The PDK used here is IHP SG13G2 with a modified .lib file: the timing, capacitance and power values were changed, while the .lef, .gds and wire RC files are unchanged. All results below are for the modified .lib, and differ from what the original PDK gives.

## src/rtl/multi_cycle_controller.sv

```systemverilog
// Multi-cycle ARM controller: FSM sequencing, NZCV flags, condition gating.
// Ports: CLK/RST, Op/Func/Cond, ALUFlags, MemReady in; memory, datapath
// muxes/enables and Status out. Optional macro MC_CTRL_MEMWAIT_EN enables
// the MemReady wait handshake (undefined: MemReady treated as constant 1).
module multi_cycle_controller #(
    parameter logic [3:0] STATUS_INIT = 4'b0000
) (
    input  logic       CLK,
    input  logic       RST,
    input  logic [1:0] Op,
    input  logic [5:0] Func,
    input  logic [3:0] Cond,
    input  logic [3:0] ALUFlags,
    input  logic       MemReady,
    output logic       MemReq,
    output logic       MemWrite,
    output logic       AdrSrc,
    output logic       IRWrite,
    output logic       PCWrite,
    output logic       RegWrite,
    output logic       ALUSrcA,
    output logic [1:0] ALUSrcB,
    output logic [1:0] ResultSrc,
    output logic [1:0] ALUControl,
    output logic [1:0] ImmSrc,
    output logic [1:0] RegSrc,
    output logic [3:0] Status
);

    typedef enum logic [3:0] {
        S_FETCH,
        S_DECODE,
        S_MEMADR,
        S_MEMRD,
        S_MEMWB,
        S_MEMWR,
        S_EXECR,
        S_EXECI,
        S_ALUWB,
        S_BRANCH
    } state_t;

    state_t     r_state;
    state_t     w_next;
    logic       r_condexq;
    logic [3:0] r_status;

    logic       w_ready;
    logic       w_condex;
    logic       w_nowrite;
    logic [3:0] w_cmd;
    logic [1:0] w_alu_dp;
    logic       w_memreq;
    logic       w_memwrite;
    logic       w_irwrite;
    logic       w_pcwrite;
    logic       w_regwrite;
    logic       w_n;
    logic       w_z;
    logic       w_c;
    logic       w_v;

    assign w_cmd     = Func[4:1];
    assign w_nowrite = (w_cmd == 4'b1010);
    assign {w_n, w_z, w_c, w_v} = r_status;

`ifdef MC_CTRL_MEMWAIT_EN
    assign w_ready = MemReady;
`else
    logic w_unused_ready;
    assign w_unused_ready = MemReady;
    assign w_ready        = 1'b1;
`endif

    // ARM condition evaluation against the current flags
    always_comb begin
        w_condex = 1'b0;
        unique case (Cond)
            4'b0000: w_condex = w_z;
            4'b0001: w_condex = ~w_z;
            4'b0010: w_condex = w_c;
            4'b0011: w_condex = ~w_c;
            4'b0100: w_condex = w_n;
            4'b0101: w_condex = ~w_n;
            4'b0110: w_condex = w_v;
            4'b0111: w_condex = ~w_v;
            4'b1000: w_condex = ~w_z & w_c;
            4'b1001: w_condex = w_z | ~w_c;
            4'b1010: w_condex = ~(w_n ^ w_v);
            4'b1011: w_condex = w_n ^ w_v;
            4'b1100: w_condex = ~w_z & ~(w_n ^ w_v);
            4'b1101: w_condex = w_z | (w_n ^ w_v);
            4'b1110: w_condex = 1'b1;
            default: w_condex = 1'b0;
        endcase
    end

    // Data-processing command to ALU operation
    always_comb begin
        w_alu_dp = 2'b00;
        unique case (w_cmd)
            4'b0100: w_alu_dp = 2'b00;
            4'b0010: w_alu_dp = 2'b01;
            4'b1010: w_alu_dp = 2'b01;
            4'b0000: w_alu_dp = 2'b10;
            4'b1100: w_alu_dp = 2'b11;
            default: w_alu_dp = 2'b00;
        endcase
    end

    // State register
    always_ff @(posedge CLK or posedge RST) begin
        if (RST) begin
            r_state <= S_FETCH;
        end else begin
            r_state <= w_next;
        end
    end

    // Condition latch and NZCV register
    always_ff @(posedge CLK or posedge RST) begin
        if (RST) begin
            r_condexq <= 1'b0;
            r_status  <= STATUS_INIT;
        end else begin
            if (r_state == S_DECODE) begin
                r_condexq <= w_condex;
            end
            // C/V are only meaningful for arithmetic ops
            if ((r_state == S_EXECR || r_state == S_EXECI)
                && Func[0] && r_condexq) begin
                r_status[3:2] <= ALUFlags[3:2];
                if (w_alu_dp == 2'b00 || w_alu_dp == 2'b01) begin
                    r_status[1:0] <= ALUFlags[1:0];
                end
            end
        end
    end

    // Next-state logic
    always_comb begin
        w_next = S_FETCH;
        unique case (r_state)
            S_FETCH:  w_next = w_ready ? S_DECODE : S_FETCH;
            S_DECODE: begin
                unique case (Op)
                    2'b00:   w_next = Func[5] ? S_EXECI : S_EXECR;
                    2'b01:   w_next = S_MEMADR;
                    2'b10:   w_next = S_BRANCH;
                    default: w_next = S_FETCH;
                endcase
            end
            S_EXECR:  w_next = S_ALUWB;
            S_EXECI:  w_next = S_ALUWB;
            S_ALUWB:  w_next = S_FETCH;
            S_MEMADR: w_next = Func[0] ? S_MEMRD : S_MEMWR;
            S_MEMRD:  w_next = w_ready ? S_MEMWB : S_MEMRD;
            S_MEMWB:  w_next = S_FETCH;
            S_MEMWR:  begin
                // A squashed store skips the handshake entirely
                if (r_condexq && !w_ready) begin
                    w_next = S_MEMWR;
                end else begin
                    w_next = S_FETCH;
                end
            end
            S_BRANCH: w_next = S_FETCH;
            default:  w_next = S_FETCH;
        endcase
    end

    // Output logic
    always_comb begin
        w_memreq   = 1'b0;
        w_memwrite = 1'b0;
        w_irwrite  = 1'b0;
        w_pcwrite  = 1'b0;
        w_regwrite = 1'b0;
        AdrSrc     = 1'b0;
        ALUSrcA    = 1'b0;
        ALUSrcB    = 2'b00;
        ResultSrc  = 2'b00;
        ALUControl = 2'b00;
        unique case (r_state)
            S_FETCH: begin
                w_memreq  = 1'b1;
                ALUSrcA   = 1'b1;
                ALUSrcB   = 2'b10;
                ResultSrc = 2'b10;
                w_irwrite = w_ready;
                w_pcwrite = w_ready;
            end
            S_DECODE: begin
                ALUSrcA   = 1'b1;
                ALUSrcB   = 2'b10;
                ResultSrc = 2'b10;
            end
            S_EXECR: begin
                ALUControl = w_alu_dp;
            end
            S_EXECI: begin
                ALUSrcB    = 2'b01;
                ALUControl = w_alu_dp;
            end
            S_ALUWB: begin
                w_regwrite = r_condexq & ~w_nowrite;
            end
            S_MEMADR: begin
                ALUSrcB = 2'b01;
            end
            S_MEMRD: begin
                w_memreq = 1'b1;
                AdrSrc   = 1'b1;
            end
            S_MEMWB: begin
                ResultSrc  = 2'b01;
                w_regwrite = r_condexq;
            end
            S_MEMWR: begin
                w_memreq   = r_condexq;
                w_memwrite = r_condexq;
                AdrSrc     = r_condexq;
            end
            S_BRANCH: begin
                ALUSrcB   = 2'b01;
                ResultSrc = 2'b10;
                w_pcwrite = r_condexq;
            end
            default: begin
                w_memreq = 1'b0;
            end
        endcase
    end

    // Reset kills any in-flight access or write immediately
    assign MemReq   = w_memreq & ~RST;
    assign MemWrite = w_memwrite & ~RST;
    assign IRWrite  = w_irwrite & ~RST;
    assign PCWrite  = w_pcwrite & ~RST;
    assign RegWrite = w_regwrite & ~RST;

    assign ImmSrc = Op;
    assign RegSrc = {Op == 2'b01, Op == 2'b10};
    assign Status = r_status;

endmodule

```

## config.mk

```make
export PLATFORM = ihp-sg13g2
export DESIGN_NAME = multi_cycle_controller
export DESIGN_NICKNAME = d
export VERILOG_FILES = /design/src/rtl/multi_cycle_controller.sv
export SDC_FILE = /design/constraint.sdc
export NUM_CORES = 1
export LEC_CHECK = 0
export BUFFER_PORTS_ARGS = -buffer_cell sg13g2_buf_1
export CORE_AREA = 22 22 85 88
export CTS_BUF_LIST = sg13g2_buf_16
export CTS_CLUSTER_DIAMETER = 100
export CTS_CLUSTER_SIZE = 8
export DETAILED_ROUTE_END_ITERATION = 16
export DIE_AREA = 0 0 107 110
export GPL_TIMING_DRIVEN = 0
export LIB_FILES = /design/modified/sg13g2_stdcell_typ_1p20V_25C.lib
export PLACE_DENSITY_LB_ADDON = 0.08
export SYNTH_ARGS = -nofsm -noshare
export SYNTH_HDL_FRONTEND = slang
export SYNTH_SLANG_ARGS = --single-unit
```

## constraint.sdc

```tcl
create_clock -name CLK -period 1.1 [get_ports CLK]
set_input_delay 0.11 -clock CLK [delete_from_list [all_inputs] [get_ports CLK]]
set_output_delay 0.11 -clock CLK [all_outputs]
set_load 0.02 [all_outputs]
```

## ihp-sg13g2_excerpts/config.mk

```make
# From ihp-sg13g2/config.mk (excerpt)
# A value set with ?= is a default, which the design's own settings replace.
export DONT_USE_CELLS += \
sg13g2_lgcp_1 \
sg13g2_sighold \
sg13g2_slgcp_1 \
sg13g2_dfrbp_2
export IO_PLACER_V ?= Metal2
export IO_PLACER_H ?= Metal3
export CORE_MARGIN ?= 17.5
export PLACE_DENSITY ?= 0.65
export MIN_ROUTING_LAYER    ?= Metal2
export MAX_ROUTING_LAYER    ?= Metal5
```

## ihp-sg13g2_excerpts/tech.lef

```lef
# From ihp-sg13g2/lef/sg13g2_tech.lef (excerpt)
LAYER Metal2
  TYPE ROUTING ;
  DIRECTION VERTICAL ;
  PITCH 0.48 ;
  WIDTH 0.20 ;
END Metal2
LAYER Metal3
  TYPE ROUTING ;
  DIRECTION HORIZONTAL ;
  PITCH 0.42 ;
  WIDTH 0.20 ;
END Metal3
LAYER Metal4
  TYPE ROUTING ;
  DIRECTION VERTICAL ;
  PITCH 0.48 ;
  WIDTH 0.20 ;
END Metal4
LAYER Metal5
  TYPE ROUTING ;
  DIRECTION HORIZONTAL ;
  PITCH 0.42 ;
  WIDTH 0.20 ;
END Metal5
# From ihp-sg13g2/lef/sg13g2_stdcell.lef (excerpt)
SITE CoreSite
  CLASS CORE ;
  SIZE 0.48 BY 3.78 ;
END CoreSite
```

## ihp-sg13g2_excerpts/setRC.tcl

```tcl
# From ihp-sg13g2/setRC.tcl (excerpt)
# Resistance in kohm and capacitance in pF, per um of wire. Final timing uses extracted values instead.
set_layer_rc -layer Metal2 -resistance 2.53519E-03 -capacitance 1.69121E-04
set_layer_rc -layer Metal3 -resistance 1.54329E-03 -capacitance 1.82832E-04
set_layer_rc -layer Metal4 -resistance 6.31424E-04 -capacitance 1.66454E-04
set_layer_rc -layer Metal5 -resistance 6.84051E-04 -capacitance 8.57431E-05
set_wire_rc -signal -resistance 2.07259E-03 -capacitance 1.73072E-04
set_wire_rc -clock -resistance 2.48603E-03 -capacitance 1.44812E-04
```

## ihp-sg13g2_excerpts/modified/cells.lib

```liberty
/* modified .lib (not the original values) */
/* An excerpt, not the whole library; the values are the modified ones that the flow read. Cells:
   for some kinds of gate, the type with the most total area after synthesis of run 1. Some cells of
   the worst setup path after layout of run 1 are included. Some of that path's arcs have their
   delay table, with only the index points near the path's slews and loads. Of an arc's conditions,
   only those that set its delay on the path are kept. Further tables are examples, with their first
   few index points only. Everything else is left out. */
/* /design/modified/sg13g2_stdcell_typ_1p20V_25C.lib (modified) */
library (sg13g2_stdcell_typ_1p20V_25C) {
  delay_model : table_lookup;
  capacitive_load_unit (1,pf);
  leakage_power_unit : "1pW";
  time_unit : "1ns";
  voltage_unit : "1V";
  nom_voltage : 1.2;
  power_lut_template (POWER_7x7ds1) {
    variable_1 : input_transition_time;
    variable_2 : total_output_net_capacitance;
  }
  lu_table_template (TIMING_DELAY_7x7ds1) {
    variable_1 : input_net_transition;
    variable_2 : total_output_net_capacitance;
  }
  power_lut_template (passive_POWER_7x1ds1) {
    variable_1 : input_transition_time;
  }
  cell (sg13g2_a21oi_1) {
    area : 9.072;
    cell_leakage_power : 239.257;
    pin (Y) {
      direction : "output";
      function : "!((A1*A2)+B1)";
      timing () {
        related_pin : "A1";
        timing_sense : negative_unate;
        timing_type : combinational;
        cell_rise (TIMING_DELAY_7x7ds1) {
          index_1 ("0.0186, 0.0966");
          index_2 ("0.001, 0.0234, 0.039");
          values ( \
            "0.0408119, 0.155472, 0.2338", \
            "0.0632036, 0.183711, 0.262409" \
          );
        }
      }
    }
    pin (A1) {
      direction : "input";
      capacitance : 0.00343587;
      rise_capacitance : 0.00340395;
      fall_capacitance : 0.00346779;
    }
    pin (A2) {
      direction : "input";
      capacitance : 0.00347642;
      rise_capacitance : 0.00352923;
      fall_capacitance : 0.0034236;
    }
    pin (B1) {
      direction : "input";
      capacitance : 0.00328125;
      rise_capacitance : 0.00336163;
      fall_capacitance : 0.00320088;
    }
  }
  cell (sg13g2_and4_2) {
    area : 16.3296;
    cell_leakage_power : 303.775;
    pin (X) {
      direction : "output";
      function : "(A*B*C*D)";
      timing () {
        related_pin : "A";
        timing_sense : positive_unate;
        timing_type : combinational;
        cell_rise (TIMING_DELAY_7x7ds1) {
          index_1 ("0.0186, 0.0966, 0.174");
          index_2 ("0.001, 0.0468");
          values ( \
            "0.169301, 0.287715", \
            "0.207329, 0.326002", \
            "0.240998, 0.360581" \
          );
        }
      }
    }
    pin (A) {
      direction : "input";
      capacitance : 0.00263477;
      rise_capacitance : 0.00262509;
      fall_capacitance : 0.00264446;
    }
    pin (B) {
      direction : "input";
      capacitance : 0.00276676;
      rise_capacitance : 0.00281021;
      fall_capacitance : 0.00272333;
    }
    pin (C) {
      direction : "input";
      capacitance : 0.00276433;
      rise_capacitance : 0.00281806;
      fall_capacitance : 0.00271061;
    }
    pin (D) {
      direction : "input";
      capacitance : 0.00277178;
      rise_capacitance : 0.00283595;
      fall_capacitance : 0.00270761;
    }
  }
  cell (sg13g2_buf_1) {
    area : 7.2576;
    cell_leakage_power : 113.627;
    pin (X) {
      direction : "output";
      function : "A";
      timing () {
        related_pin : "A";
        timing_sense : positive_unate;
        timing_type : combinational;
        cell_rise (TIMING_DELAY_7x7ds1) {
          index_1 ("0.0186, 0.0966, 0.174");
          index_2 ("0.001, 0.0234");
          values ( \
            "0.0616291, 0.142991", \
            "0.102888, 0.185043", \
            "0.128697, 0.211766" \
          );
        }
      }
    }
    pin (A) {
      direction : "input";
      capacitance : 0.00242183;
      rise_capacitance : 0.00245322;
      fall_capacitance : 0.00239043;
    }
  }
  cell (sg13g2_dfrbpq_1) {
    area : 48.9888;
    cell_leakage_power : 638.145;
    pin (Q) {
      direction : "output";
      function : "IQ";
    }
    pin (CLK) {
      direction : "input";
      capacitance : 0.00249271;
      rise_capacitance : 0.00267242;
      fall_capacitance : 0.00228306;
      internal_power () {
        rise_power (passive_POWER_7x1ds1) {
          index_1 ("0.0186, 0.0966");
          values ( \
            "0.0182272, 0.0175898" \
          );
        }
      }
    }
    pin (D) {
      direction : "input";
      capacitance : 0.00127766;
      rise_capacitance : 0.00126858;
      fall_capacitance : 0.00128675;
    }
    pin (RESET_B) {
      direction : "input";
      capacitance : 0.00457799;
      rise_capacitance : 0.00458693;
      fall_capacitance : 0.00457054;
    }
    ff (IQ,IQN) {
      clear : "RESET_B'";
      clocked_on : "CLK";
      next_state : "D";
    }
  }
  cell (sg13g2_dfrbpq_2) {
    area : 50.8032;
    pin (Q) {
      direction : "output";
      function : "IQ";
      timing () {
        related_pin : "CLK";
        timing_sense : non_unate;
        timing_type : rising_edge;
        cell_rise (TIMING_DELAY_7x7ds1) {
          index_1 ("0.0186, 0.0966");
          index_2 ("0.001, 0.0468, 0.078");
          values ( \
            "0.257918, 0.368437, 0.435518", \
            "0.315743, 0.426249, 0.493279" \
          );
        }
      }
    }
    pin (CLK) {
      direction : "input";
      capacitance : 0.00250115;
      rise_capacitance : 0.00268116;
      fall_capacitance : 0.00229114;
    }
    pin (D) {
      direction : "input";
      capacitance : 0.00128095;
      rise_capacitance : 0.001272;
      fall_capacitance : 0.00128992;
    }
    pin (RESET_B) {
      direction : "input";
      capacitance : 0.00461765;
      rise_capacitance : 0.00462697;
      fall_capacitance : 0.00460988;
    }
    ff (IQ,IQN) {
      clear : "RESET_B'";
      clocked_on : "CLK";
      next_state : "D";
    }
  }
  cell (sg13g2_inv_1) {
    area : 5.4432;
    cell_leakage_power : 66.1534;
    pin (Y) {
      direction : "output";
      function : "!(A)";
    }
    pin (A) {
      direction : "input";
      capacitance : 0.00375636;
      rise_capacitance : 0.00382415;
      fall_capacitance : 0.00368858;
    }
  }
  cell (sg13g2_inv_2) {
    area : 7.2576;
    pin (Y) {
      direction : "output";
      function : "!(A)";
      timing () {
        related_pin : "A";
        timing_sense : negative_unate;
        timing_type : combinational;
        cell_fall (TIMING_DELAY_7x7ds1) {
          index_1 ("0.0186, 0.0966, 0.174");
          index_2 ("0.001, 0.0468");
          values ( \
            "0.0145344, 0.0602002", \
            "0.0287432, 0.0984892", \
            "0.0360882, 0.127" \
          );
        }
      }
    }
    pin (A) {
      direction : "input";
      capacitance : 0.00743409;
      rise_capacitance : 0.00756708;
      fall_capacitance : 0.00730109;
    }
  }
  cell (sg13g2_mux2_1) {
    area : 18.144;
    cell_leakage_power : 349.801;
    pin (X) {
      direction : "output";
      function : "(!S*A0)+(S*A1)";
      internal_power () {
        related_pin : "S";
        rise_power (POWER_7x7ds1) {
          index_1 ("0.0186, 0.0966, 0.174");
          index_2 ("0.001, 0.0234, 0.039");
          values ( \
            "0.010166, 0.0105923, 0.0106231", \
            "0.0100637, 0.0104683, 0.0105337", \
            "0.0100287, 0.0103541, 0.0104231" \
          );
        }
      }
    }
    pin (A0) {
      direction : "input";
      capacitance : 0.00319763;
      rise_capacitance : 0.00324646;
      fall_capacitance : 0.00314879;
    }
    pin (A1) {
      direction : "input";
      capacitance : 0.0033173;
      rise_capacitance : 0.00336594;
      fall_capacitance : 0.00326867;
    }
    pin (S) {
      direction : "input";
      capacitance : 0.00580786;
      rise_capacitance : 0.00586108;
      fall_capacitance : 0.00575463;
    }
  }
  cell (sg13g2_mux2_2) {
    area : 19.9584;
    pin (X) {
      direction : "output";
      function : "(!S*A0)+(S*A1)";
      timing () {
        related_pin : "S";
        timing_sense : negative_unate;
        timing_type : combinational;
        when : "(A0 * !A1)";
        cell_fall (TIMING_DELAY_7x7ds1) {
          index_1 ("0.0966, 0.174, 0.3294");
          index_2 ("0.001, 0.0468");
          values ( \
            "0.230047, 0.323874", \
            "0.255403, 0.348998", \
            "0.291867, 0.38541" \
          );
        }
      }
    }
    pin (A0) {
      direction : "input";
      capacitance : 0.00318789;
      rise_capacitance : 0.00323328;
      fall_capacitance : 0.00314249;
    }
    pin (A1) {
      direction : "input";
      capacitance : 0.00330656;
      rise_capacitance : 0.00335211;
      fall_capacitance : 0.00326101;
    }
    pin (S) {
      direction : "input";
      capacitance : 0.00579851;
      rise_capacitance : 0.00585189;
      fall_capacitance : 0.00574511;
    }
  }
  cell (sg13g2_nand3b_1) {
    area : 12.7008;
    cell_leakage_power : 168.155;
    pin (Y) {
      direction : "output";
      function : "!(!A_N*B*C)";
      timing () {
        related_pin : "A_N";
        timing_sense : positive_unate;
        timing_type : combinational;
        cell_rise (TIMING_DELAY_7x7ds1) {
          index_1 ("0.0186, 0.0966");
          index_2 ("0.001, 0.0234");
          values ( \
            "0.0455736, 0.099185", \
            "0.073328, 0.127465" \
          );
        }
      }
    }
    pin (A_N) {
      direction : "input";
      capacitance : 0.00291155;
      rise_capacitance : 0.0029508;
      fall_capacitance : 0.00287229;
    }
    pin (B) {
      direction : "input";
      capacitance : 0.00389475;
      rise_capacitance : 0.00403321;
      fall_capacitance : 0.00375627;
    }
    pin (C) {
      direction : "input";
      capacitance : 0.00391669;
      rise_capacitance : 0.00407561;
      fall_capacitance : 0.00375777;
    }
  }
  cell (sg13g2_nor2_2) {
    area : 10.8864;
    pin (Y) {
      direction : "output";
      function : "!(A+B)";
      timing () {
        related_pin : "A";
        timing_sense : negative_unate;
        timing_type : combinational;
        cell_rise (TIMING_DELAY_7x7ds1) {
          index_1 ("0.0186, 0.0966");
          index_2 ("0.001, 0.0234, 0.039");
          values ( \
            "0.0342733, 0.0923966, 0.131857", \
            "0.0545734, 0.119101, 0.159254" \
          );
        }
      }
    }
    pin (A) {
      direction : "input";
      capacitance : 0.00609349;
      rise_capacitance : 0.00604548;
      fall_capacitance : 0.00614149;
    }
    pin (B) {
      direction : "input";
      capacitance : 0.00588454;
      rise_capacitance : 0.00603868;
      fall_capacitance : 0.00573039;
    }
  }
  cell (sg13g2_nor2b_1) {
    area : 9.072;
    cell_leakage_power : 285.265;
    pin (Y) {
      direction : "output";
      function : "!(A+!B_N)";
      internal_power () {
        related_pin : "B_N";
        rise_power (POWER_7x7ds1) {
          index_1 ("0.0186, 0.0966, 0.174");
          index_2 ("0.001, 0.0234, 0.039");
          values ( \
            "0.00528267, 0.00548517, 0.00547071", \
            "0.00516204, 0.00542125, 0.00553467", \
            "0.00512166, 0.00535974, 0.00536801" \
          );
        }
      }
    }
    pin (A) {
      direction : "input";
      capacitance : 0.00306965;
      rise_capacitance : 0.00314725;
      fall_capacitance : 0.00299206;
    }
    pin (B_N) {
      direction : "input";
      capacitance : 0.00237923;
      rise_capacitance : 0.00241094;
      fall_capacitance : 0.00234753;
    }
  }
  cell (sg13g2_o21ai_1) {
    area : 9.072;
    cell_leakage_power : 222.886;
    pin (Y) {
      direction : "output";
      function : "!((A1+A2)*B1)";
      timing () {
        related_pin : "A1";
        timing_sense : negative_unate;
        timing_type : combinational;
        cell_rise (TIMING_DELAY_7x7ds1) {
          index_1 ("0.0186, 0.0966, 0.174");
          index_2 ("0.001, 0.0234, 0.039");
          values ( \
            "0.0581521, 0.194555, 0.287956", \
            "0.082953, 0.222748, 0.316395", \
            "0.0990791, 0.246876, 0.340865" \
          );
        }
      }
    }
    pin (A1) {
      direction : "input";
      capacitance : 0.00333783;
      rise_capacitance : 0.00342954;
      fall_capacitance : 0.00324613;
    }
    pin (A2) {
      direction : "input";
      capacitance : 0.00330719;
      rise_capacitance : 0.00349226;
      fall_capacitance : 0.00312212;
    }
    pin (B1) {
      direction : "input";
      capacitance : 0.00317753;
      rise_capacitance : 0.00326662;
      fall_capacitance : 0.00308844;
    }
  }
  cell (sg13g2_or2_1) {
    area : 9.072;
    cell_leakage_power : 152.81;
    pin (X) {
      direction : "output";
      function : "(A+B)";
      timing () {
        related_pin : "A";
        timing_sense : positive_unate;
        timing_type : combinational;
        cell_rise (TIMING_DELAY_7x7ds1) {
          index_1 ("0.0186, 0.0966, 0.174");
          index_2 ("0.001, 0.0234, 0.039");
          values ( \
            "0.0518574, 0.112554, 0.152512", \
            "0.086048, 0.147226, 0.187233", \
            "0.108097, 0.170075, 0.210044" \
          );
        }
      }
    }
    pin (A) {
      direction : "input";
      capacitance : 0.00271563;
      rise_capacitance : 0.00270523;
      fall_capacitance : 0.00272601;
    }
    pin (B) {
      direction : "input";
      capacitance : 0.00252683;
      rise_capacitance : 0.00258386;
      fall_capacitance : 0.0024698;
    }
  }
  cell (sg13g2_xnor2_1) {
    area : 14.5152;
    cell_leakage_power : 294.098;
    pin (Y) {
      direction : "output";
      function : "!(A^B)";
      timing () {
        related_pin : "A";
        timing_sense : non_unate;
        timing_type : combinational;
        cell_rise (TIMING_DELAY_7x7ds1) {
          index_1 ("0.0186, 0.0966, 0.174");
          index_2 ("0.001, 0.0234, 0.039");
          values ( \
            "0.0451488, 0.154724, 0.229368", \
            "0.0680084, 0.181424, 0.25637", \
            "0.0822092, 0.204485, 0.280078" \
          );
        }
      }
    }
    pin (A) {
      direction : "input";
      capacitance : 0.00640884;
      rise_capacitance : 0.00644668;
      fall_capacitance : 0.006371;
    }
    pin (B) {
      direction : "input";
      capacitance : 0.00580067;
      rise_capacitance : 0.00582496;
      fall_capacitance : 0.00577639;
    }
  }
}
```

Results with the modified .lib:
Word-level counts from Yosys, hierarchy flattened
Index checks and enable logic that the tools add are counted.
Cells by class
  reductions and logical operators: 16
  equal/unequal tests: 29
  mux-type cells: 16
  bitwise logic cells: 18
Operators by type and width (number)
  $eq 4x4->1 const B: 11
  $eq 4x3->1 const B: 8
  $eq 4x2->1 const B: 5
  $pmux 4 s5: 1
  $pmux 1 s15: 1
  $logic_not 4->1: 3
  $pmux 4 s3: 1
  $and 1x1->1: 8
  $eq 4x1->1 const B: 2
  $pmux 1 s2: 4
  $pmux 2 s2: 2
  $reduce_or 2->1: 4
  $not 1->1: 7
  $pmux 2 s3: 1
  $reduce_or 3->1: 2
  $eq 2x1->1 const B: 2
  $logic_not 2->1: 2
  $mux 1: 4
  $mux 3: 1
  $eq 2x2->1 const B: 1
  $logic_and 1x1->1: 2
  $logic_or 1x1->1: 2
  $mux 2: 1
  $or 1x1->1: 2
  2 further kinds: 2
Word-level totals
  input bits: 19
  flip-flop bits (word level): 9
  logic and storage cells: 83
  output and inout port bits: 21

Logic depth before layout (Yosys ltp)
Gate-level depths: netlist of run 1.
  word-level depth: 6
  mapped depth: 7
  gate-level depth less buffers: 5

Least setup slack after synthesis of run 1
OpenSTA, ideal clock, no wires.
  kind: reg2out
  start point: register r_state[3]
  end point: output port MemReq
  required time: 0.990 ns
  stages on the path, launching flop included: 6
  arrival: 1.073 ns
  setup slack: -0.083 ns
  cells stage by stage: dfrbpq_1 > buf_8 > or2_1 > buf_1 > nor4_1 > a21o_1
Between the ends
  word-level cells in the longest chain between the ends: 4
  elaborated cells between the ends (all ways): 6
  those cells by class: eq/ne (2); mux (1); bitwise (1); reduce/logical (2)
RTL lines
  from (decl): RTL line 43  | state_t r_state;
  from (signal assigned): RTL line 116  | r_state <= w_next;
  $eq 4x2->1 / $logic_not 4->1 (equally long branches): RTL line 184  | unique case (r_state)
  $reduce_or 2->1 (no source line)
  $pmux 1 s2 (*): RTL line 184
  $and 1x1->1 (*): RTL line 236  | assign MemReq = w_memreq & ~RST;
  to (decl): RTL line 15  | output logic MemReq,
Every way passes the cells marked *; elsewhere a longest branch is shown, timed or not.

Worst setup path after layout of run 1
  start point: register r_state[2]
  end point: register r_status[2] (netlist: Status[2])
Between the ends
  word-level cells in the longest chain between the ends: 4
  elaborated cells between the ends (all ways): 5
  those cells by class: eq/ne (2); reduce/logical (3)
RTL lines
  $eq 4x3->1: RTL line 130  | if ((r_state == S_EXECR || r_state == S_EXECI)
  $logic_or 1x1->1 (*): RTL line 130
  $logic_and 1x1->1 (*) (2 in a row): RTL line 131  | && Func[0] && r_condexq) begin
  to (signal assigned): RTL line 132  | r_status[3:2] <= ALUFlags[3:2];
  to (decl): RTL line 46  | logic [3:0] r_status;
Marked as above.
A chain may end at the register's enable or synchronous reset.

Cells and area after synthesis of run 1, for the excerpt's cell types
Cells by type
  dfrbpq_1: number 9, total area 440.9 um^2
  mux2_1: number 5, total area 90.7 um^2
  nor2b_1: number 9, total area 81.6 um^2
  nand3b_1: number 6, total area 76.2 um^2
  a21oi_1: number 8, total area 72.6 um^2
  o21ai_1: number 8, total area 72.6 um^2
  buf_1: number 6, total area 43.5 um^2
  xnor2_1: number 3, total area 43.5 um^2
  mux2_2: number 2, total area 39.9 um^2
  or2_1: number 2, total area 18.1 um^2
  and4_2: number 1, total area 16.3 um^2
  inv_1: number 3, total area 16.3 um^2
  nor2_2: number 1, total area 10.9 um^2
  inv_2: number 1, total area 7.3 um^2
  types not in the excerpt (15): number 41, total area 382.8 um^2
  total: number 105, total area 1413.4 um^2

Slew, load and delay along the final worst setup path of run 1
With extracted wires. A load is pins plus wire; the timer also models wire resistance, so a delay can differ from the table's value at that load.
Start of the path
  kind: reg2reg
  launch clock arrival: 0.1490 ns
Arc by arc
  dfrbpq_2: timing arc CLK to Q, transitions rise to rise, wire delay to the input 0.0000 ns, input slew 0.0240 ns, output load 0.0237 pF, cell delay 0.3165 ns
  inv_2: timing arc A to Y, transitions rise to fall, wire delay to the input 0.0005 ns, input slew 0.0922 ns, output load 0.0155 pF, cell delay 0.0495 ns
  nor2_2: timing arc A to Y, transitions fall to rise, wire delay to the input 0.0001 ns, input slew 0.0347 ns, output load 0.0180 pF, cell delay 0.0835 ns
  and4_2: timing arc A to X, transitions rise to rise, wire delay to the input 0.0001 ns, input slew 0.0823 ns, output load 0.0263 pF, cell delay 0.2657 ns
  mux2_2: timing arc S to X, transitions rise to fall, wire delay to the input 0.0001 ns, input slew 0.1028 ns, output load 0.0025 pF, cell delay 0.2352 ns
End of the path
  arrival: 1.1004 ns
  required time: 1.0634 ns
  setup slack: -0.0369 ns

Results with the modified .lib:
==> results.md, run 1 <==
- The flow ran to the end, but the final reports show violations.
- The checks that failed: setup timing.
- The first global-routing pass estimated 5460 um of wire.
- The worst-case IR drop observed on VDD is 15.6 mV.
- Entering global routing, the biggest net connects 9 pins.
- The design area is 2250 um2.
- Setup repair after global routing could not meet its margin everywhere.
- The floorplan die width is 107 um.
- The biggest fanout along the worst timing path is 4.
- Dividing the detail-routed via count by the number of cells gives 5.37.
- Leaving out fill and tap cells, the most frequent cells in the layout are 41 x sg13g2_buf_1, 14 x sg13g2_buf_2.
- Summing over every cut layer, the via total after detailed routing is 892.
- Derived from the worst setup path, the maximum achievable clock frequency is 880 MHz.
- Counting flops and latches in the post-synthesis netlist gives 9.
- The antenna diode count is 0.
- The total Metal3 wirelength after detailed routing is 1580 um.
- The cell area power density is 1910 nW/um2.
- The pre-antenna-repair detailed-routing pass consisted of 4 iterations.
- Measured against its own limit, the worst slew margin works out to 0.883.
- The pre-CTS setup slack is -0.230 ns.
- The post-synth net total is 124.
- The instance area at placement is 1730 um2.
- For this block, the initial DRC count from the detailed router was 39.
- The count of port buffers added during placement is 37.
- TritonCTS built the clock tree.
- The number of max-fanout violations in the final report is 0.
- The number of core rows is 17.
- Across every metal layer, demand over resource in global routing totals 0.0425.
- The maximum root-to-sink buffer count is 2.
- The cell area that synthesis handed to floorplanning was 1410 um2.
- Across the whole layout, storage elements account for 452 um2.
- The max-capacitance violation count is 0.
- Pin placement for this block handled 40 I/O pins.
- The highest metal layer used by the detailed router is Metal4.
- For the worst setup path, the data required time is 1.06 ns.
- For this design, the sink count on the clock tree is 9.
- In the final design database the tool counted 186 nets.
- The clock latency at the later pin of the worst-skew pair is 0.15 ns.
- After floorplanning, the core was sized to cover 4040 um2.
- For this run, the number of Yosys warnings is 1.
- By area the synthesized netlist is led by sg13g2_dfrbpq_1 31%, sg13g2_mux2_1 6.4%, sg13g2_nor2b_1 5.8%, sg13g2_nand3b_1 5.4%, sg13g2_a21oi_1 5.1%.
- After detailed routing, the wire length on Metal2 is 2110 um.
- The clock transition at the registers of the reported paths is 0.02 ns.
- On the worst path, the slowest cell contributes a delay of 0.32 ns.
- Of the synthesized area, sequential elements account for 0.312.
- Data arrives at the worst endpoint at 1.10 ns.
- After layout, the design draws a total of 4.32 mW.
- The slowest cell on the critical path is sg13g2_dfrbpq_2.
- The number of antenna violations at the first check in global routing is 0.
- In this run, CTS created clock tree buffers numbering 3.
- The hold violation count in the final report is 0.
- In this run the clock root is driven by a sg13g2_buf_16.
- At the pin with the least slew margin, the transition time is 0.294 ns.
- The leading cell type in the layout, fill and taps excluded is sg13g2_buf_1.
- Traced cell by cell, the critical path runs through inv_2 -> nor2_2 -> and4_2 -> mux2_2.
- The final sum of negative setup slack is -0.170 ns.
- The total of endpoints with negative setup slack in the final report is 7.
- The final worst-path setup slack is -0.0369 ns.
- In this run the number of H-tree levels came out at 1.
- The total half-perimeter wirelength after legalization and detailed placement is 2840 um.
- In this run the remaining antenna-violating nets after routing total 0.
- The most frequently used flop master after synthesis is sg13g2_dfrbpq_1.
- The total wirelength of the detailed-routed design is 3750 um.
- The worst setup path is of the flop to flop kind.
- The worst setup path is launched from a flop.
- From synthesis to final layout, the design area changed by 59.4%.
- The tightest hold path in the finished design has a slack of 0.192 ns.
- From bottom edge to top edge, the die measures 110 um.
- The post-route fraction of the period consumed by the critical path is 1.03.
- The time the final worst path needs with I/O delays and setup is 1.14 ns.
- After global routing the overflow that remains totals 0.
- Dividing the detail-routed wire length by the instance count gives 22.6 um.
- The multi-input combinational cells in the finished layout cover a total of 933 um2.
- The number of pins with negative max-slew slack in the final report is 0.
- Across all register-to-register paths, the minimum setup slack is -0.04 ns.
- The floorplan die area is 11800 um2.
- Averaged over all synthesized cells, the footprint is 13.5 um2.
- The library cell with the largest summed area after synthesis is sg13g2_dfrbpq_1.
- The leakage dissipation is 181 nW.
- The routability congestion estimate from global placement is 0.539.
- The initial utilization of the core area, before any placement, comes to 0.350.
- The worst clock skew is 0.000742 ns.
- The design received a total of 0 well taps at floorplan.
- Synthesis produced a netlist whose cell count is 105.
- For this run, design rule violations remaining after detail routing come to 0.
- The via count of the first global-routing pass was 909.
- Of the post-synthesis cell area, the dominant cell type holds 0.312.
- In the final layout, the share of cells above drive strength 1 is 0.301.
- In this run, distinct cell masters in the synthesized netlist total 29.
- STA classifies the critical path endpoint as a flop.
- Hold repair after CTS inserted 0 buffers.
- The number of inserted filler cells in the final layout is 234.
- The classification of the worst-slack hold path is input pin to flop.
- The Metal4 wire length is 60 um.
==> state kept, by name, summed over array words and instances, names as in the netlist <==
register	flops
r_condexq	1
Status	4
r_state	4
==> per-layer routing <==
| layer | up-vias | track usage |
|---|---|---|
| Metal5 | - | 0 |
| Metal3 | 13 | 0.0669 |
| Metal4 | 0 | 0 |
| Metal1 | 486 | - |
| Metal2 | 393 | 0.107 |
==> synthesized netlist by cell type, drive strengths merged, types with 2 or more instances <==
master	count
xnor2	3
nand3b	6
nor3	5
buf	8
nand3	2
or2	2
dfrbpq	9
a21oi	8
and4	2
nor2b	9
nor2	11
nor4	2
mux2	7
nand2	8
inv	4
o21ai	8
nand2b	6
==> critical path, delay by kind of cell (launching register included) <==
family,cells,cell delay (ns)
muxes,1,0.24
buffers and inverters,1,0.05
and+or+nand+nor,2,0.35
DFF,1,0.32
==> cells by family after synthesis <==
kind of cell / synth area share
compound gates: 0.119
xor+xnor: 0.0411
buf+inv: 0.0706
flops: 0.312
mux: 0.0924
simple gates: 0.365
==> worst paths after layout <==
check                      cells past startpoint  startpoint    endpoint
setup / recovery                               4  r_state[2]   Status[2]
hold / removal                                 3     Func[0]  r_state[1]
max in group asynchronous                      3         RST   Status[2]
hold reg to reg                                2   r_condexq   r_condexq
setup reg to reg                               4  r_state[2]   Status[2]
min in group asynchronous                      2         RST   r_condexq
==> through the flow <==
stage           util  std cells
3_3_place_gp   0.420        142
4_1_cts        0.515        165
3_5_place_dp   0.427        146
6_report       0.558        166
5_1_grt        0.558        166
2_1_floorplan      -        105
==> timing repair <==
item,CTS,global route
setup endpoints to repair,22,16
pin swaps,6,7
gates resized for setup,31,20
setup buffers,17,2
==> final cells by class <==
| type | count | area share |
|---|---|---|
| Inverter | 4 | 0.0105 |
| Timing Repair Buffer | 59 | 0.277 |
| Multi-Input combinational cell | 84 | 0.414 |
| Clock buffer | 3 | 0.0604 |
| Sequential cell | 9 | 0.200 |
| Clock inverter | 1 | 0.00242 |
| Buffer | 6 | 0.0354 |
==> report_power, final <==
group	switching, mW	internal (mW)
clock	0.108	0.727
sequential	0.123	1.10
combinational	0.754	1.50
No activity file was read; power rests on OpenSTA's default activity.
==> run 2, diff against run 1 <==
--- a/config.mk
+++ b/config.mk
@@ -5,7 +5,8 @@
 export SDC_FILE = /design/constraint.sdc
 export NUM_CORES = 1
 export LEC_CHECK = 0
-export BUFFER_PORTS_ARGS = -buffer_cell sg13g2_buf_1
+export ABC_AREA = 1
+export BUFFER_PORTS_ARGS = -buffer_cell sg13g2_buf_2
 export CORE_AREA = 22 22 85 88
 export CTS_BUF_LIST = sg13g2_buf_16
 export CTS_CLUSTER_DIAMETER = 100
@@ -15,6 +16,7 @@
 export GPL_TIMING_DRIVEN = 0
 export LIB_FILES = /design/modified/sg13g2_stdcell_typ_1p20V_25C.lib
 export PLACE_DENSITY_LB_ADDON = 0.08
+export SKIP_CTS_REPAIR_TIMING = 1
 export SYNTH_ARGS = -nofsm -noshare
 export SYNTH_HDL_FRONTEND = slang
 export SYNTH_SLANG_ARGS = --single-unit
Results with the modified .lib:
==> run 2 against run 1 <==
  * The flow still finishes with violations (setup timing)
  * Sequential power hardly changed
  * Synthesized cell count is 15% higher
  * Fmax is 0.41% higher
  * Final area is 17% lower
  * Critical path type unchanged
==> results.md, run 2 <==
- The run finished, with violations left.
- The checks that failed: setup timing.
- The synthesized-area fraction occupied by xor and xnor cells was 0.0219 (-0.0192).
- The chip height was 110 um (unchanged).
- TritonCTS built the clock tree.
- The post-route fraction of the period consumed by the critical path is 1.03 (-0.00425).
- The achievable frequency is 883 MHz (+0.41%).
- The combined area of all synthesized cells was 1320 um2 (-6.3%).
- The number of vias per cell is 4.90 (-8.7%).
- The clock latency at the later pin of the worst-skew pair came to 0.15 ns (about the same).
- The number of buffers and inverters on the critical path is 3 (+2).
- Yosys attributes the largest share of cell area to sg13g2_dfrbpq_1 33%, sg13g2_nand2_1 18%, sg13g2_nor2_1 9.9%, sg13g2_inv_1 8.2%, sg13g2_nand3_1 6.8%.
- The most common cell in the synthesized netlist is sg13g2_nand2_1.
- The proportion of synthesized area in mux cells is 0.0274 (-0.0650).
- The signal on the critical path passes through inv_2 -> nor2_2 -> inv_2 -> nor2_2 -> inv_2 -> nor3_2 -> mux2_1.
- The basic-gate share of the synthesized area counting and, or, nand and nor cells is 0.421 (+0.0560).
- The number of buffers inserted during clock tree synthesis is 3 (unchanged).
- The global-route wire length before repair came to 5040 um (-7.6%).
- The residual overflow from global routing was 0 (unchanged).
- The detailed-routing iteration count for the pre-antenna-repair pass is 4 (unchanged).
- The post-synth net total is 140 (+13%).
- The hold violation count in the final report is 0 (unchanged).
- For this run, the leading register cell type out of synthesis is sg13g2_dfrbpq_1.
- The time the final worst path needs with I/O delays and setup is 1.13 ns (-0.00468 ns).
- The number of max-fanout violations in the final report is 0 (unchanged).
- The maximum root-to-sink buffer count was 2 (unchanged).
- The floorplan die area is 11800 um2 (unchanged).
- The number of pins with negative max-slew slack in the final report is 0 (unchanged).
- The max-capacitance violation count came to 0 (unchanged).
- The initial standard-cell utilization of the core was 0.328 (-0.0220).
- Setup repair after global routing could not meet its margin everywhere.
- The area added between synthesis and finish is 41.8%.
- The clock transition at the registers of the reported paths was 0.02 ns (about the same).
- The tree is rooted in a sg13g2_buf_16.
- The routability congestion estimate from global placement is 0.561 (+4.0%).
- The area share of the largest cell type after synthesis is 0.333 (+0.0209).
- The leading cell type in the layout, fill and taps excluded is sg13g2_buf_2.
- The top-level port count came to 40 (unchanged).
- The number of synthesized register bits is 9 (unchanged).
- The compound-cell area share of the yosys netlist was 0.0822 (-0.0372).
- The number of antenna violations at the first check in global routing is 0 (unchanged).
- The total half-perimeter wirelength after legalization and detailed placement is 2850 um (+0.38%).
- The total number of clock tree sinks is 9 (unchanged).
- The overall power is 3.23 mW (-25%).
- The floorplan die width is 107 um (unchanged).
- The synthesized area per cell is 10.9 um2 (-19%).
- The share of post-route cells with drive strength above 1 is 0.386 (+0.0843).
- Grouping stages by cell kind, the critical path spends the most delay in flip-flops.
- The wire length per cell after detailed routing is 20.0 um (-11%).
- The instance count after placement with tap cells included is 160 (+9.6%).
- The peak supply drop is 25.7 mV (+65%).
- The core outline area is 4040 um2 (unchanged).
- The antenna diode count is 0 (unchanged).
- The count of nets left with antenna violations after detail routing is 0 (unchanged).
- The total wirelength of the detailed-routed design is 3320 um (-11%).
- The leakage dissipation is 196 nW (+7.8%).
- The transition at the pin with the smallest max-transition slack came to 0.258 ns (-0.0362 ns).
- The cell area power density is 1720 nW/um2 (-10%).
- The total global routing track utilization is 0.0399 (-0.00261).
- The remaining max-slew budget at the tightest pin was 0.897 (+0.0144).
- The min-delay analysis places its worst path in the category input pin to flop.
- The slowest cell on the critical path is sg13g2_dfrbpq_2.
- The arrival time of data at the critical path endpoint is 1.10 ns (about the same).
- The number of nets in the final layout is 186 (unchanged).
- The distinct cell type count of the synthesized netlist came to 18 (-38%).
- The via count of the first global-routing pass is 867 (-4.6%).
- The total of endpoints with negative setup slack in the final report came to 3 (-4).
- In the layout the commonest cells are 38 x sg13g2_buf_2, 30 x sg13g2_nand2_1, 18 x sg13g2_inv_1.
- The category of the worst setup path launch point is a flop.
- The worst setup path is captured at a flop.
- The required time at the endpoint of the critical path is 1.07 ns (about the same).
- The maximum cell stage delay along the critical path is 0.31 ns (about the same).
- After synthesis, the largest family of logic cells by area is simple AND/OR/NAND/NOR gates.
- The count of port buffers added during placement is 38 (+2.7%).
- The biggest area contributor in the post-synthesis netlist is sg13g2_dfrbpq_1.
- The biggest fanout along the worst timing path is 4 (unchanged).
- The count of mapped cells out of synthesis came to 121 (+15%).
- The number of design rule violations left after detail routing is 0 (unchanged).
- The overall via count from detail_route is 814 (-8.7%).
- The level count of the clock H-tree is 1 (unchanged).
- The final worst-path setup slack is -0.0322 ns (+0.00468 ns).
- The final cell count without fillers is 166 (unchanged).
- The worst clock skew is 0.000484 ns (-0.000258 ns).
- The count of synthesis-stage warnings from yosys is 1 (unchanged).
- After synthesis, the most frequently instantiated cells are 32 x sg13g2_nand2_1, 20 x sg13g2_inv_1, 18 x sg13g2_nor2_1.
- In this design, the critical path's most frequently occurring cell is sg13g2_inv_2.
- The largest net degree at the start of global routing came to 9 (unchanged).
- By startpoint and endpoint, the worst setup path is classified as flop to flop.
- The initial DRC count is 11 (-72%).
- The inserted tap cell count is 0 (unchanged).
- The number of core rows is 17 (unchanged).
- The register area share after synthesis is 0.333 (+0.0209).
==> run 2: cells by family (layout without fill, tap and decap cells) <==
group | after synthesis | after routing
AOI/OAI and AO/OA | 12 | 12
xor gates and xnor gates | 2 | 2
buffers and inverters | 26 | 71
DFF | 9 | 9
muxes | 2 | 2
and+or+nand+nor | 70 | 70
==> run 2: where the power goes <==
| group | internal [mW] | switching (mW) |
|---|---|---|
| clock | 0.727 | 0.110 |
| combinational | 0.569 | 0.611 |
| sequential | 1.10 | 0.109 |
| total | 2.40 | 0.829 |
==> run 2: worst paths after layout <==
| check | start | endpoint | slack (ns) | cells past startpoint |
|---|---|---|---|---|
| min | ALUFlags[1] | Status[1] | 0.15 | 3 |
| min reg2reg | Status[1] | Status[1] | 0.46 | 2 |
| max reg2reg | r_state[2] | Status[3] | -0.03 | 7 |
| max | r_state[2] | Status[3] | -0.03 | 7 |
| max in group asynchronous | RST | r_state[1] | 0.42 | 3 |
| min in group asynchronous | RST | r_state[2] | 0.30 | 2 |
==> run 2: through the flow <==
step / area, um2 / setup slack (ns) / hold WS (ns) / util / TNS [ns]
after floorplan: 1320 / 0.0544 / 0.228 / - / 0
after global placement: 1670 / -0.0252 / 0.309 / 0.413 / -0.0647
after detailed placement: 1680 / -0.0271 / 0.315 / 0.415 / -0.0491
after CTS: 1820 / -0.131 / 0.150 / 0.450 / -0.443
after global routing: 1880 / -0.118 / 0.154 / 0.465 / -0.520
final: 1880 / -0.0322 / 0.153 / 0.465 / -0.0892
==> run 2: layer usage <==
metal / wire [um] / part of all wire / vias to the layer above / track usage
Metal1: - / - / 466 / -
Metal2: 1690 / 0.51 / 340 / 0.0927
Metal3: 1590 / 0.48 / 8 / 0.0691
Metal4: 41 / 0.012 / 0 / 0
Metal5: 0 / 0 / - / 0
==> run 2: cell type report <==
type                       instances  area [um2]
buffer                             3        21.8
clock buffer                       3         136
inverter                          23         136
multi-input combinational         86         760
sequential                         9         452
clock inverter                     1        5.44
timing repair buffer              41         367
fill                             287        2160
==> run 2: worst reg2reg max path, stage delays in order (launching register included) <==
cell             delay [ns]
sg13g2_dfrbpq_2        0.31
sg13g2_inv_2           0.04
sg13g2_nor2_2          0.07
sg13g2_inv_2           0.04
sg13g2_nor2_2          0.06
sg13g2_inv_2           0.05
sg13g2_nor3_2          0.15
sg13g2_mux2_1          0.23
